==> src/rtl/fsm_read_responder.sv <==
// Target-side responder for the single-strobe rd/ws read handshake: inserts programmable
// wait-state pairs, then returns one word from a small register file via an auto-incrementing pointer.
// Optional even-parity output rpar is enabled by defining FSM_RESP_PARITY_EN.
module fsm_read_responder #(
    parameter int DW     = 8,
    parameter int AW     = 4,
    parameter int WAIT_W = 4
) (
    input  logic              clk,
    input  logic              rst,
    input  logic              rd,
    output logic              ws,
    input  logic [WAIT_W-1:0] wait_cfg,
    input  logic              wr_en,
    input  logic [AW-1:0]     wr_addr,
    input  logic [DW-1:0]     wr_data,
    input  logic              ptr_load,
    input  logic [AW-1:0]     base_addr,
    output logic [DW-1:0]     rdata,
    output logic              rvalid,
    output logic              busy,
`ifdef FSM_RESP_PARITY_EN
    output logic              rpar,
`endif
    output logic              proto_err
);

    // state  | meaning
    // IDLE   | waiting for rd
    // DLY_PH | aligned to initiator DLY cycle; ws driven here
    // RD_PH  | aligned to initiator repeated READ cycle
    // DATA   | rdata freshly captured, rvalid pulse
    typedef enum logic [1:0] {
        IDLE   = 2'd0,
        DLY_PH = 2'd1,
        RD_PH  = 2'd2,
        DATA   = 2'd3
    } state_t;

    state_t            state, state_nxt;
    logic [WAIT_W-1:0] wcnt, wcnt_nxt;
    logic [AW-1:0]     ptr, ptr_nxt;
    logic              capture;
    logic              err_set;
    logic [DW-1:0]     mem [2**AW];
    logic [DW-1:0]     cap_data;

    always_ff @(posedge clk) begin
        if (wr_en)
            mem[wr_addr] <= wr_data;
    end

    // A write landing on the word being captured is forwarded so the reader sees the new value.
    assign cap_data = (wr_en && (wr_addr == ptr)) ? wr_data : mem[ptr];

    always_comb begin
        state_nxt = state;
        wcnt_nxt  = wcnt;
        ptr_nxt   = ptr;
        capture   = 1'b0;
        err_set   = 1'b0;
        case (state)
            IDLE: begin
                if (rd) begin
                    state_nxt = DLY_PH;
                    wcnt_nxt  = wait_cfg;
                end
                if (ptr_load)
                    ptr_nxt = base_addr;
            end
            DLY_PH: begin
                if (!rd) begin
                    err_set   = 1'b1;
                    state_nxt = IDLE;
                end else if (wcnt != '0) begin
                    state_nxt = RD_PH;
                    wcnt_nxt  = wcnt - WAIT_W'(1);
                end else begin
                    state_nxt = DATA;
                    capture   = 1'b1;
                    ptr_nxt   = ptr + AW'(1);
                end
            end
            RD_PH: begin
                if (rd) begin
                    state_nxt = DLY_PH;
                end else begin
                    err_set   = 1'b1;
                    state_nxt = IDLE;
                end
            end
            DATA: begin
                state_nxt = IDLE;
                if (rd)
                    err_set = 1'b1;
                if (ptr_load)
                    ptr_nxt = base_addr;
            end
            default: state_nxt = IDLE;
        endcase
    end

    always_ff @(posedge clk) begin
        if (rst) begin
            state     <= IDLE;
            wcnt      <= '0;
            ptr       <= '0;
            rdata     <= '0;
            proto_err <= 1'b0;
        end else begin
            state <= state_nxt;
            wcnt  <= wcnt_nxt;
            ptr   <= ptr_nxt;
            if (capture)
                rdata <= cap_data;
            if (err_set)
                proto_err <= 1'b1;
        end
    end

`ifdef FSM_RESP_PARITY_EN
    always_ff @(posedge clk) begin
        if (rst)
            rpar <= 1'b0;
        else if (capture)
            rpar <= ^cap_data;
    end
`endif

    assign ws     = (state == DLY_PH) && (wcnt != '0);
    assign rvalid = (state == DATA);
    assign busy   = (state != IDLE);

endmodule

==> config.mk <==
export PLATFORM = ihp-sg13g2
export DESIGN_NAME = fsm_read_responder
export DESIGN_NICKNAME = d
export VERILOG_FILES = /design/src/rtl/fsm_read_responder.sv
export SDC_FILE = /design/constraint.sdc
export NUM_CORES = 1
export LEC_CHECK = 0
export BUFFER_PORTS_ARGS = -buffer_cell sg13g2_buf_2
export CELL_PAD_IN_SITES_DETAIL_PLACEMENT = 2
export CELL_PAD_IN_SITES_GLOBAL_PLACEMENT = 2
export CORE_MARGIN = 20
export CORE_UTILIZATION = 49
export CTS_BUF_LIST = sg13g2_buf_8 sg13g2_buf_16
export DETAILED_ROUTE_END_ITERATION = 16
export GPL_TIMING_DRIVEN = 0
export MAX_ROUTING_LAYER = Metal4
export PLACE_DENSITY = 0.86
export SYNTH_ARGS = -nofsm -noshare
export SYNTH_HDL_FRONTEND = slang
export SYNTH_SLANG_ARGS = --single-unit
==> constraint.sdc <==
create_clock -name clk -period 2.5 [get_ports clk]
set_clock_uncertainty 0.15 [all_clocks]
set_input_delay 0.375 -clock clk [delete_from_list [all_inputs] [get_ports clk]]
set_output_delay 0.375 -clock clk [all_outputs]
set_load 0.05 [all_outputs]
==> out/results.txt, run 1 <==
The flow ran to the end, but the final reports show violations. The checks that failed: fanout limit. The startpoint identified for the worst hold timing path is rst. Among the stages of the critical path, the cell type that occurs most often is buf_1.

The logs give 1366 for the number of filler instances in the final layout and 0 for the inserted tap cell count. For the number of nets with antenna violations after detailed routing, the log shows 0. Entering global routing, the biggest net connects 17 pins. Cell count after synthesis: 551. Walking the worst path, the cells encountered are buf_8 -> buf_1 -> buf_8 -> buf_1 -> nand2_2 -> buf_1 -> inv_1 -> a21oi_1 -> a221oi_1 -> nor3_1. Wires add up to 32700 µm.

Dividing the detail-routed wire length by the instance count gives 40.4 µm. Summed over all nets, the switching power comes to 1.47 mW. The tools report the destination of the worst register-to-register timing path as rdata[5]. The fraction of power consumed by sequential logic is 0.524, and the setup TNS after final layout is 0 ps. In this run, the number of DRC markers left after iteration 0 of detailed routing was 268. The logs give 139 ps for the minimum setup slack in the final design and 0.110 for the power share of the combinational group. The logs give 0 for the final hold violation count and 0.502 for the initial cell density of the core.

At the pin with the least slew margin, the transition time is 532 ps. The die is 202 µm tall. In this run the worst hold path is classified as in -> reg. The tools report the endpoint with the worst hold slack as proto_err. The cell area that synthesis handed to floorplanning was 0.0129 mm². The worst setup path is captured at a flip-flop. Data on the critical path arrives at its endpoint at 2460 ps. VDD sags by at most 8530 µV. The fraction of layout cells with a size suffix above 1 was 0.113; the detailed placement HPWL was 22100 µm. The stage delay of the slowest cell on the critical path is 430 ps. Clock tree synthesis found a total of 147 sinks. The tools report the number of global-route vias before repair as 5704. Before antenna repair, the detailed router went through 4 iterations.

Clock-pin slew was measured on the worst setup and hold paths at 30 ps. For the core footprint, the log shows 0.0258 mm². Setup repair after global routing left no endpoint under its margin.

The run gives 0.149 as the global-route total usage across every layer. The analysis attributes to cell leakage a power of 711 nW. Buffers added to address setup during post-CTS repair amount to 0. The proportion of power drawn by the clock network is 0.366, and the number of register bits inferred by synthesis is 147. The kind of launch point of the worst setup path was a flip-flop. Static timing analysis puts the maximum clock frequency at 424 MHz. Setup violations remaining at the end of the flow were counted as 0.

The tools report the total DRC errors in the routed layout as 0. The cell sitting at the root of the clock tree is a buf_8. CTS built an H-tree with a depth of 5. 0 antenna diodes ended up in the layout. The logs give 0.0410 mm² for the area enclosed by the die boundary and 140 ps for the slack of the worst reg-to-reg path.

Max-cap violations in this run came to 0. The clock reaches the later pin of the worst-skew pair after 370 ps. Counting cells, the worst reg-to-reg path comes to 10. Share of the clock period used by the worst path after layout: 0.944. The Yosys warning count was 1. In the final design database the tool counted 825 nets.

Horizontal die dimension: 202 µm. After floorplanning, the core was divided into 42 placement rows. The proportion of total power due to net switching was 0.192; the number of buffers added by the clock tree synthesis step was 49. TritonCTS built the clock tree. Counting along the longest clock path gives a buffer depth of 3. For the number of primary I/O pins, the log shows 37. The wire length of the first global-routing pass was 48400 µm; the via density per instance was 6.29.

The mean post-synth cell area came out at 23.5 µm². Post-synthesis to final-layout area growth: 23.6%. The remaining global-route overflow is 0. Of all nets on the critical path, the largest fanout is 8. The slowest stage of the critical path is the buf_1 cell.

The logs give 0 for the number of gates resized after cts and 29 for the number of library cell types mapped by synthesis. The number of max-slew violations in the final report was 0; the internal power of the cells was 6.18 mW. The post-synthesis sequential area ratio came out at 0.557. The number of antenna violations at the first check in global routing came out at 0. The run gives 1 as the number of max-fanout violations in the final report. The smallest clock period supported by the final layout is computed as 2360 ps. Along the worst hold path, the cell count comes to 2. Data on the critical path is required at its endpoint by 2600 ps. The congestion estimate from routability-driven global placement came to 0.640. The run gives 0.788 as the worst slew slack as a fraction of its limit.

In this run the critical register-to-register path is launched from ptr[1]. The type of the setup path with the least slack was reg -> reg. The worst setup slack after placement is 274 ps, and the power per cell area is 478 mW/mm². Buffers placed on the I/O ports in this run total 25. In this run, post-CTS hold repair placed 0 buffers. The run gives 5099 as the via count of the routed design.
-- cells in the final DEF, fill, tap and decap left out, drive strengths merged --
master | netlist | routed
buf | 52 | 153
nand2 | 10 | 10
dfrbpq | 147 | 147
nand3 | 3 | 3
nand3b | 1 | 1
or4 | 1 | 1
a21oi | 12 | 12
inv | 16 | 29
o21ai | 29 | 29
nor2 | 39 | 39
nor2b | 6 | 6
mux4 | 24 | 24
xnor2 | 6 | 6
a221oi | 10 | 10
nand2b | 15 | 15
mux2 | 152 | 152
or2 | 4 | 4
nor4 | 3 | 3
a22oi | 5 | 5
tiehi | 1 | 147
nor3 | 15 | 15
-- cells in the mapped netlist, drive strengths merged --
| cell | count | area share |
|---|---|---|
| nor4 | 3 | 0.0042 |
| buf | 52 | 0.036 |
| nand3 | 3 | 0.0021 |
| mux2 | 152 | 0.21 |
| or2 | 4 | 0.0028 |
| a221oi | 10 | 0.011 |
| o21ai | 29 | 0.020 |
| mux4 | 24 | 0.071 |
| inv | 16 | 0.0067 |
| a21oi | 12 | 0.0084 |
| nor2b | 6 | 0.0045 |
| xnor2 | 6 | 0.0067 |
| nor3 | 15 | 0.011 |
| nand2b | 15 | 0.011 |
| dfrbpq | 147 | 0.56 |
| or4 | 1 | 0.0011 |
| nand3b | 1 | 0.00098 |
| a22oi | 5 | 0.0042 |
| tiehi | 1 | 0.00056 |
| nand2 | 10 | 0.0059 |
| nor2 | 39 | 0.022 |
-- sequential cells by signal, indices dropped and copies added (netlist names) --
signal / cells
proto_err: 1
wcnt: 4
rdata: 8
state: 2
ptr: 4
mem: 128
-- per-stage QoR --
step	std cells	utilization	cell area [µm²]	hold slack [ps]	total power, mW
6_report	811	0.621	16000	33.2	7.65
5_1_grt	811	0.621	16000	22.0	7.87
4_1_cts	811	0.621	16000	16.0	7.65
3_5_place_dp	749	0.560	14400	139	4.81
3_3_place_gp	722	0.552	14200	134	4.73
2_1_floorplan	697	-	14000	147	4.55
-- how the worst max path moves through the flow --
| stage | startpoint | endpoint | slack [ps] | cells past startpoint |
|---|---|---|---|---|
| 4_1_cts | ptr[1] | rdata[5] | 160 | 10 |
| 3_5_place_dp | ptr[1] | rdata[4] | 270 | 10 |
| 6_report | ptr[1] | rdata[5] | 140 | 10 |
| 5_1_grt | ptr[1] | rdata[5] | 50 | 10 |
| 2_1_floorplan | state[0] | ws | 1050 | 5 |
| 3_3_place_gp | wr_addr[2] | rdata[4] | 780 | 6 |
-- final cells by class --
type | count | area (µm²) | area share
flip-flops and latches | 147 | 7200 | 0.450
inverters | 16 | 87.1 | 0.00544
tie cells | 147 | 1070 | 0.0667
clock buffers | 49 | 1500 | 0.0940
multi-input cells | 335 | 5180 | 0.324
plain buffers | 52 | 464 | 0.0290
repair buffers | 52 | 423 | 0.0264
clock inverters | 13 | 70.8 | 0.00442
-- power by group through the flow --
stage / Sequential [mW] / Clock [mW] / Combinational (mW)
after CTS: 4.01 / 2.81 / 0.830
after floorplan: 3.95 / 0 / 0.598
after global routing: 4.04 / 2.92 / 0.903
final: 4.01 / 2.80 / 0.841
after global placement: 3.98 / 0 / 0.751
after detailed placement: 4.01 / 0 / 0.800
-- metal layers --
metal | global-route usage | vias to the layer above | share of wire | wire [µm]
Metal1 | - | 2478 | - | -
Metal2 | 0.275 | 2499 | 0.54 | 17700
Metal3 | 0.161 | 122 | 0.42 | 13700
Metal4 | 0.00794 | 0 | 0.040 | 1300
Metal5 | - | - | 0 | 0
-- critical path, delay by kind of cell (launching register included) --
kind / cells / cell delay [ps]
buffers and inverters: 6 / 1390
DFF: 1 / 190
AOI/OAI and AO/OA: 2 / 280
and+or+nand+nor: 2 / 210
-- kinds of logic after synthesis --
| logic type | synth area share |
|---|---|
| buffers and inverters | 0.0426 |
| DFF | 0.557 |
| and+or+nand+nor | 0.0655 |
| muxes | 0.284 |
| AOI/OAI and AO/OA | 0.0442 |
| other | 0.000561 |
| xor gates and xnor gates | 0.00673 |
(Power assumes the default switching activity.)
==> inputs of run 2 (changes only) <==
Settings changed: ABC_AREA from default to 1, CORE_UTILIZATION 49 to 44, PLACE_DENSITY 0.86 to 0.85.
==> run 2 against run 1 <==
  * The flow still finishes with violations (fanout limit)
  * Largest power group unchanged
  * Sequential share of layout area decreased by 2.4 points
  * Maximum frequency increased by 5.7%
  * Sequential cell count unchanged
  * Largest cell class unchanged
  * Die area increased by 13%
  * Core utilization decreased by 5.4 points
==> out/results.txt, run 2 <==
The flow ran to the end, but the final reports show violations. The final reports fail on fanout limit. The area fraction of the dominant cell type after synthesis works out to 0.531. For the power share of the combinational group, the log shows 0.131. The tools report the worst hold slack as 37.1 ps. STA classifies the critical path startpoint as a flip-flop. The share of the clock period used by the worst path after layout is 0.893.

The most frequent cell after synthesis was nand2_1. For the placement row count, the log shows 45. Final hold violation count: 0. The kind of cell adding the most delay to the critical path was buffers and inverters. The data arrival time of the critical path is 2330 ps.

The logs give 4 for the count of TritonRoute iterations in the first routing pass and 0.505 for the fraction of power consumed by sequential logic. The final-stage net count came out at 1182. The simple-gate portion of the synthesized area is 0.238. The clock period minus worst slack is 2230 ps. Xor/xnor share of the synthesized area: 0.00321. Derived from the worst setup path, the maximum achievable clock frequency is 448 MHz. The tools report the Yosys warning count as 1. After synthesis, the largest family of logic cells by area is simple AND/OR/NAND/NOR gates.

Number of max-fanout violations in the final report: 1. The largest individual stage delay along the critical path comes from the cell buf_1. The tree built by TritonCTS fans out to 147 sinks.

37 I/O pins were placed. The run gives 0 as the remaining global-route overflow. Setup repair after global routing left no endpoint under its margin.

Switching power: 1.71 mW. Among all flip-flop cells after synthesis, the most frequent one is dfrbpq_1. From bottom edge to top edge, the die measures 216 µm. The pin count of the biggest net entering global routing was 17; the post-synthesis mux area share was 0. The number of global-route vias before repair is 7605, and the number of nets with antenna violations after detailed routing is 0. The floorplan step defined a core boundary enclosing 0.0298 mm². Setup violations remaining at the end of the flow were counted as 0.

The cell count after synthesis came out at 873. TritonCTS built the clock tree. The tools report the worst slew slack as a fraction of its limit as 0.828. The initial cell density of the core is 0.455. Measured along the x axis, the die boundary spans 216 µm.

The compound-cell area share of the yosys netlist was 0.149. Walking the worst path, the cells encountered are buf_8 -> inv_4 -> buf_1 -> nor2_2 -> buf_8 -> buf_1 -> buf_8 -> buf_1 -> nand2_1 -> nand3_1 -> nand2_1 -> a21oi_1 -> nand2_1 -> a21oi_1. Using the TritonRoute via totals, the vias-per-cell ratio works out to 6.13. The first global-routing pass estimated 62200 µm of wire.

The run gives 0 as the number of max-slew violations in the final report. Internal power comes to 6.03 mW. At the pin with the least slew margin, the transition time is 433 ps.

The number of library cell types mapped by synthesis came out at 32. For the worst setup path, the data required time is 2600 ps. The run gives 0.364 as the proportion of power drawn by the clock network. The run gives 0.0465 mm² as the area enclosed by the die boundary. The register with the most flip-flops in the final layout is mem. The H-tree was split into 5 levels. The logs give 390 ps for the insertion delay to the later sink of the worst-skew pair and 0.173 for the global-route total usage across every layer. Summed over all cells, the static leakage comes to 879 nW. At the end of routability-driven placement, the weighted congestion stood at 0.594. Dividing the synthesized area by the synthesized cell count gives 15.5 µm². Dividing the detail-routed wire length by the instance count gives 36.4 µm.

The min-delay analysis places its worst path in the category in -> reg. The worst setup path is captured at a flip-flop. In the final layout, the registers with the most flip-flops are mem (128), rdata (8). Clock-pin slew of the registers on the worst-case setup and hold paths: 30 ps. The power per cell area works out to 458 mW/mm².

By startpoint and endpoint, the worst setup path is classified as reg -> reg. The tree is rooted in a buf_8. In this run the cell area of the synthesized design comes to 0.0136 mm².

Number of register bits inferred by synthesis: 147. The stage delay of the slowest cell on the critical path was 250 ps. Sorting the synthesized cells by area gives the leading types as dfrbpq_1, nand2_1, o21ai_1. For flop-to-flop paths, the worst setup slack is 270 ps. Leaving out fill and tap cells, the most frequent cell in the layout is nand2_1.

The post-synthesis sequential area ratio is 0.531, and the fraction of layout cells with a size suffix above 1 is 0.138. The proportion of total power due to net switching was 0.221. The register with the most flip-flops in the layout has 128 of them. Counting along the longest clock path gives a buffer depth of 3. For this floorplan the total number of well-tap instances is 0.

The cell accounting for the most synthesized area was dfrbpq_1. For the number of filler instances in the final layout, the log shows 1884. Detailed placement HPWL: 31400 µm. In the layout the commonest cells are nand2_1, o21ai_1, dfrbpq_1, tiehi, nand3_1. TritonCTS created 49 clock buffers. The run gives 42500 µm as the total wire length. Count of buffers from port buffering: 33. After synthesis, the most frequently instantiated cells are nand2_1, o21ai_1, dfrbpq_1. Total buffers and inverters traversed by the critical path: 7.

The routed layout has 7155 vias. In the final timing run, aggregate negative setup slack is 0 ps. The worst-case IR drop observed on VDD is 18100 µV. Relative to the synthesized area, the layout overhead comes to 24.7%. In this run the worst path has a maximum fanout of 8. The count of max-cap constraint violations is 0, and the DRC marker count from the first detailed-route iteration is 380. Number of diodes: 0. The logs give 0 for the number of antenna violations at the first check in global routing and 0 for the total DRC errors in the routed layout.
## run 2: path summary, 6_finish.rpt
kind                            cells after the start       start        end
worst max-delay path                               14      ptr[1]   rdata[5]
worst max register to register                     14      ptr[1]   rdata[5]
worst min register to register                      2   mem[1][1]  mem[1][1]
worst min-delay path                                3  wr_data[2]  mem[5][2]
## run 2: area by class of cell
cell class	instances	area, µm²	area share
Clock buffer	49	1500	0.0890
Multi-Input combinational cell	619	5300	0.313
Clock inverter	13	70.8	0.00419
Tie cell	147	1070	0.0631
Timing Repair Buffer	87	709	0.0420
Inverter	48	303	0.0179
Sequential cell	147	7200	0.426
Buffer	58	748	0.0442
## run 2: what timing repair did
| action | 4_1_cts | 5_1_grt |
|---|---|---|
| hold buffers | 0 | 2 |
| setup buffers | 0 | 0 |
| endpoints found under the hold margin | 0 | 2 |
| resized for setup | 0 | 0 |
## run 2: stage by stage
| stage | power [mW] | cells | setup WS (ps) | area, µm² | util |
|---|---|---|---|---|---|
| after CTS | 7.71 | 1166 | 283 | 16900 | 0.566 |
| final | 7.74 | 1168 | 267 | 16900 | 0.567 |
| after global placement | 4.79 | 1052 | 850 | 14900 | 0.501 |
| after detailed placement | 4.89 | 1104 | 321 | 15300 | 0.513 |
| after global routing | 7.99 | 1168 | 143 | 16900 | 0.567 |
| after floorplan | 4.49 | 1019 | 1230 | 14600 | - |
## run 2: cell families (layout without fill, tap and decap cells)
kind of cell,Yosys count,after routing
xor+xnor,3,3
simple gates,395,395
flops,147,147
other cells,1,147
compound gates,221,221
buf+inv,106,255
## run 2: power groups by stage
stage	combinational [mW]	sequential (mW)	clock, mW
2_1_floorplan	0.609	3.89	0
3_3_place_gp	0.886	3.91	0
3_5_place_dp	0.965	3.92	0
4_1_cts	0.990	3.91	2.81
5_1_grt	1.11	3.94	2.94
6_report	1.01	3.91	2.81
## run 2: routing by layer
layer	GRT usage	wire, µm
Metal5	-	0
Metal4	0.00663	1620
Metal3	0.194	18500
Metal2	0.311	22400
## run 2: worst register-to-register path: stages (launching register included)
cell	delay [ps]
dfrbpq_1	190
buf_8	90
inv_4	30
buf_1	210
nor2_2	120
buf_8	100
buf_1	250
buf_8	160
buf_1	230
nand2_1	100
nand3_1	110
nand2_1	100
a21oi_1	80
nand2_1	70
a21oi_1	90
==> inputs of run 3 (changes only) <==
Settings changed: CORE_MARGIN 20 to 22.
==> run 3 against run 2 <==
  * The flow still finishes with violations (fanout limit)
  * Worst hold slack got worse by 12 ps
  * First-iteration DRC count fell by 11%
  * Sequential cell count did not move
  * Sequential power barely moved
  * Power fell by 0.64%
  * Via count fell by 3.4%
  * Wire length fell by 4.9%
  * Maximum frequency rose by 4.6%
  * Cell count fell by 0.17%
==> out/results.txt, run 3 (synthesis results as in run 2) <==
The flow ran to the end, but the final reports show violations. The total area inside the core boundary comes to 0.0305 mm². The logs give 0 ps for the setup TNS after final layout and 339 for the DRC marker count from the first detailed-route iteration.

For this run, the post-layout net count is 1180. The global-route total usage across every layer is 0.157. Detailed placement finished with a half-perimeter wire length of 30900 µm.

After detailed placement, the design holds a cell count of 1104. The logs give 1166 for the final standard cell count with taps included and fillers excluded and 0 for the number of diodes. The post-synthesis to final-layout area growth was 24.4%.

The remaining global-route overflow is 0. The top register by number of flip-flops was mem. The run gives 37 as the number of primary I/O pins. Critical register-to-register path startpoint: ptr[1]. The tools report the insertion delay to the later sink of the worst-skew pair as 380 ps.

The detailed router placed 6914 vias in this run. TritonCTS built the clock tree. Setup slack on the worst reg-to-reg path comes out at 370 ps. The first global-routing pass estimated 59000 µm of wire. In this run the core area contains 46 standard-cell rows. In this run the vertical extent of the chip is 220 µm. The floorplan step set the die width to 220 µm. The worst setup path is of the reg -> reg kind.

The path type of the worst min-delay path is in -> reg. The via density per instance was 5.93; the number of nets with antenna violations after detailed routing was 0. Number of hold buffers added after cts: 0. In this run the worst path has a maximum fanout of 8. The power per cell area came out at 456 mW/mm². The number of antenna violations at the first check in global routing is 0, and the number of flip-flops under the largest register name is 128. The number of max-slew violations in the final report was 0; the inserted tap cell count was 0. The fraction of layout cells with a size suffix above 1 came out at 0.138. Once routing completed, OpenROAD measured the worst setup slack at 365 ps.

The worst register-to-register path has a depth of 14. The run gives 468 MHz as the maximum operating frequency. For the initial cell density of the core, the log shows 0.445. The count of max-cap constraint violations came out at 0.

Leaving out fill and tap cells, the most frequent cell in the layout is nand2_1. For the worst setup path, the data required time is 2600 ps. The worst slew slack as a fraction of its limit came out at 0.861. CTS built an H-tree with a depth of 5.

The worst setup path is launched from a flip-flop. In the layout the commonest cells are nand2_1, o21ai_1, dfrbpq_1, tiehi, nand3_1. The area enclosed by the die boundary came out at 0.0482 mm². The clock period minus worst slack works out to 2130 ps.

The routability congestion estimate came out at 0.599. The total wire length was 40400 µm; the worst hold path stage count was 3. At the worst endpoint, the arrival time is 2240 ps. The pin count of the biggest net entering global routing is 17. The largest registers in the layout are mem (128), rdata (8). The count of buffers from port buffering came out at 33.

For the pin with the worst max-slew slack, the measured transition is 349 ps. The number of gates resized after cts was 0. The final hold violation count is 0. Setup repair after global routing left no endpoint under its margin.

The share of the clock period used by the worst path after layout was 0.854. For hold timing, the worst endpoint is mem[13][0]. The clock-pin slew of the registers on the worst-case setup and hold paths is 30 ps, and the final number of setup-violating endpoints is 0. Dividing the detail-routed wire length by the instance count gives 34.7 µm. The critical path endpoint category was a flip-flop. Counting along the longest clock path gives a buffer depth of 3.

The tools report the worst setup slack after placement as 403 ps. The checks that failed: fanout limit. The number of clock buffers added by TritonCTS is 49.

The number of global-route vias before repair was 7432; the post-CTS repair timing setup buffer count was 0. The logs give 9790 µV for the peak supply drop and 5 for the count of TritonRoute iterations in the first routing pass. In this run the critical register-to-register path is captured at rdata[5]. Cell leakage power: 922 nW. The run gives 147 as the number of sinks on the clock net.

Source of the worst hold timing path: wr_data[0]. The tools report the master cell of the clock root buffer as buf_8. After detailed routing, the number of remaining DRC violations is 0. The number of max-fanout violations in the final report is 1.
==> run 3: cell count changes in the layout (fill, tap and decap cells not counted), sizes merged <==
cell and change:
dlygate4sd3 -2
==> run 3: final cells by class <==
class	instances	area [µm²]
Clock buffer	49	1500
Tie cell	147	1070
Sequential cell	147	7200
Multi-Input combinational cell	619	5300
Inverter	48	303
Fill cell	1930	13600
Clock inverter	13	70.8
Buffer	58	748
Timing Repair Buffer	85	677
==> run 3: where the power goes <==
group	switching, mW	internal (mW)	total, mW
Combinational	0.630	0.352	0.982
Clock	0.884	1.91	2.80
Sequential	0.150	3.76	3.91
Total	1.66	6.02	7.69
==> run 3: per-layer routing <==
metal   wire length, µm  track usage
Metal5                0            -
Metal3            17600        0.174
Metal2            20900        0.283
Metal4             1940       0.0103
==> run 3: critical path, stage by stage (launching register included) <==
cell and delay (ps):
dfrbpq_1 180, buf_8 80, inv_4 30, buf_1 190, nor2_2 110, buf_8 100
buf_1 240, buf_8 150, buf_1 220, nand2_1 90, nand3_1 120, nand2_1 100
a21oi_1 90, nand2_1 80, a21oi_1 70
==> run 3: worst max path at each step <==
stage	depth (start not counted)	startpoint	slack, ps	to
2_1_floorplan	6	wr_addr[0]	1230	mem[1][3]
3_3_place_gp	6	wr_addr[1]	870	mem[10][2]
3_5_place_dp	14	ptr[1]	400	rdata[5]
4_1_cts	14	ptr[1]	400	rdata[5]
5_1_grt	14	ptr[1]	250	rdata[5]
6_report	14	ptr[1]	370	rdata[5]
==> run 3: through the flow <==
step | hold slack, ps | utilization | instance area [µm²] | power, mW
after floorplan | 115 | - | 14600 | 4.49
after global placement | 125 | 0.490 | 14900 | 4.80
after detailed placement | 129 | 0.502 | 15300 | 4.88
after CTS | 5.13 | 0.554 | 16900 | 7.68
after global routing | 6.60 | 0.554 | 16900 | 7.94
final | 25.4 | 0.554 | 16900 | 7.69
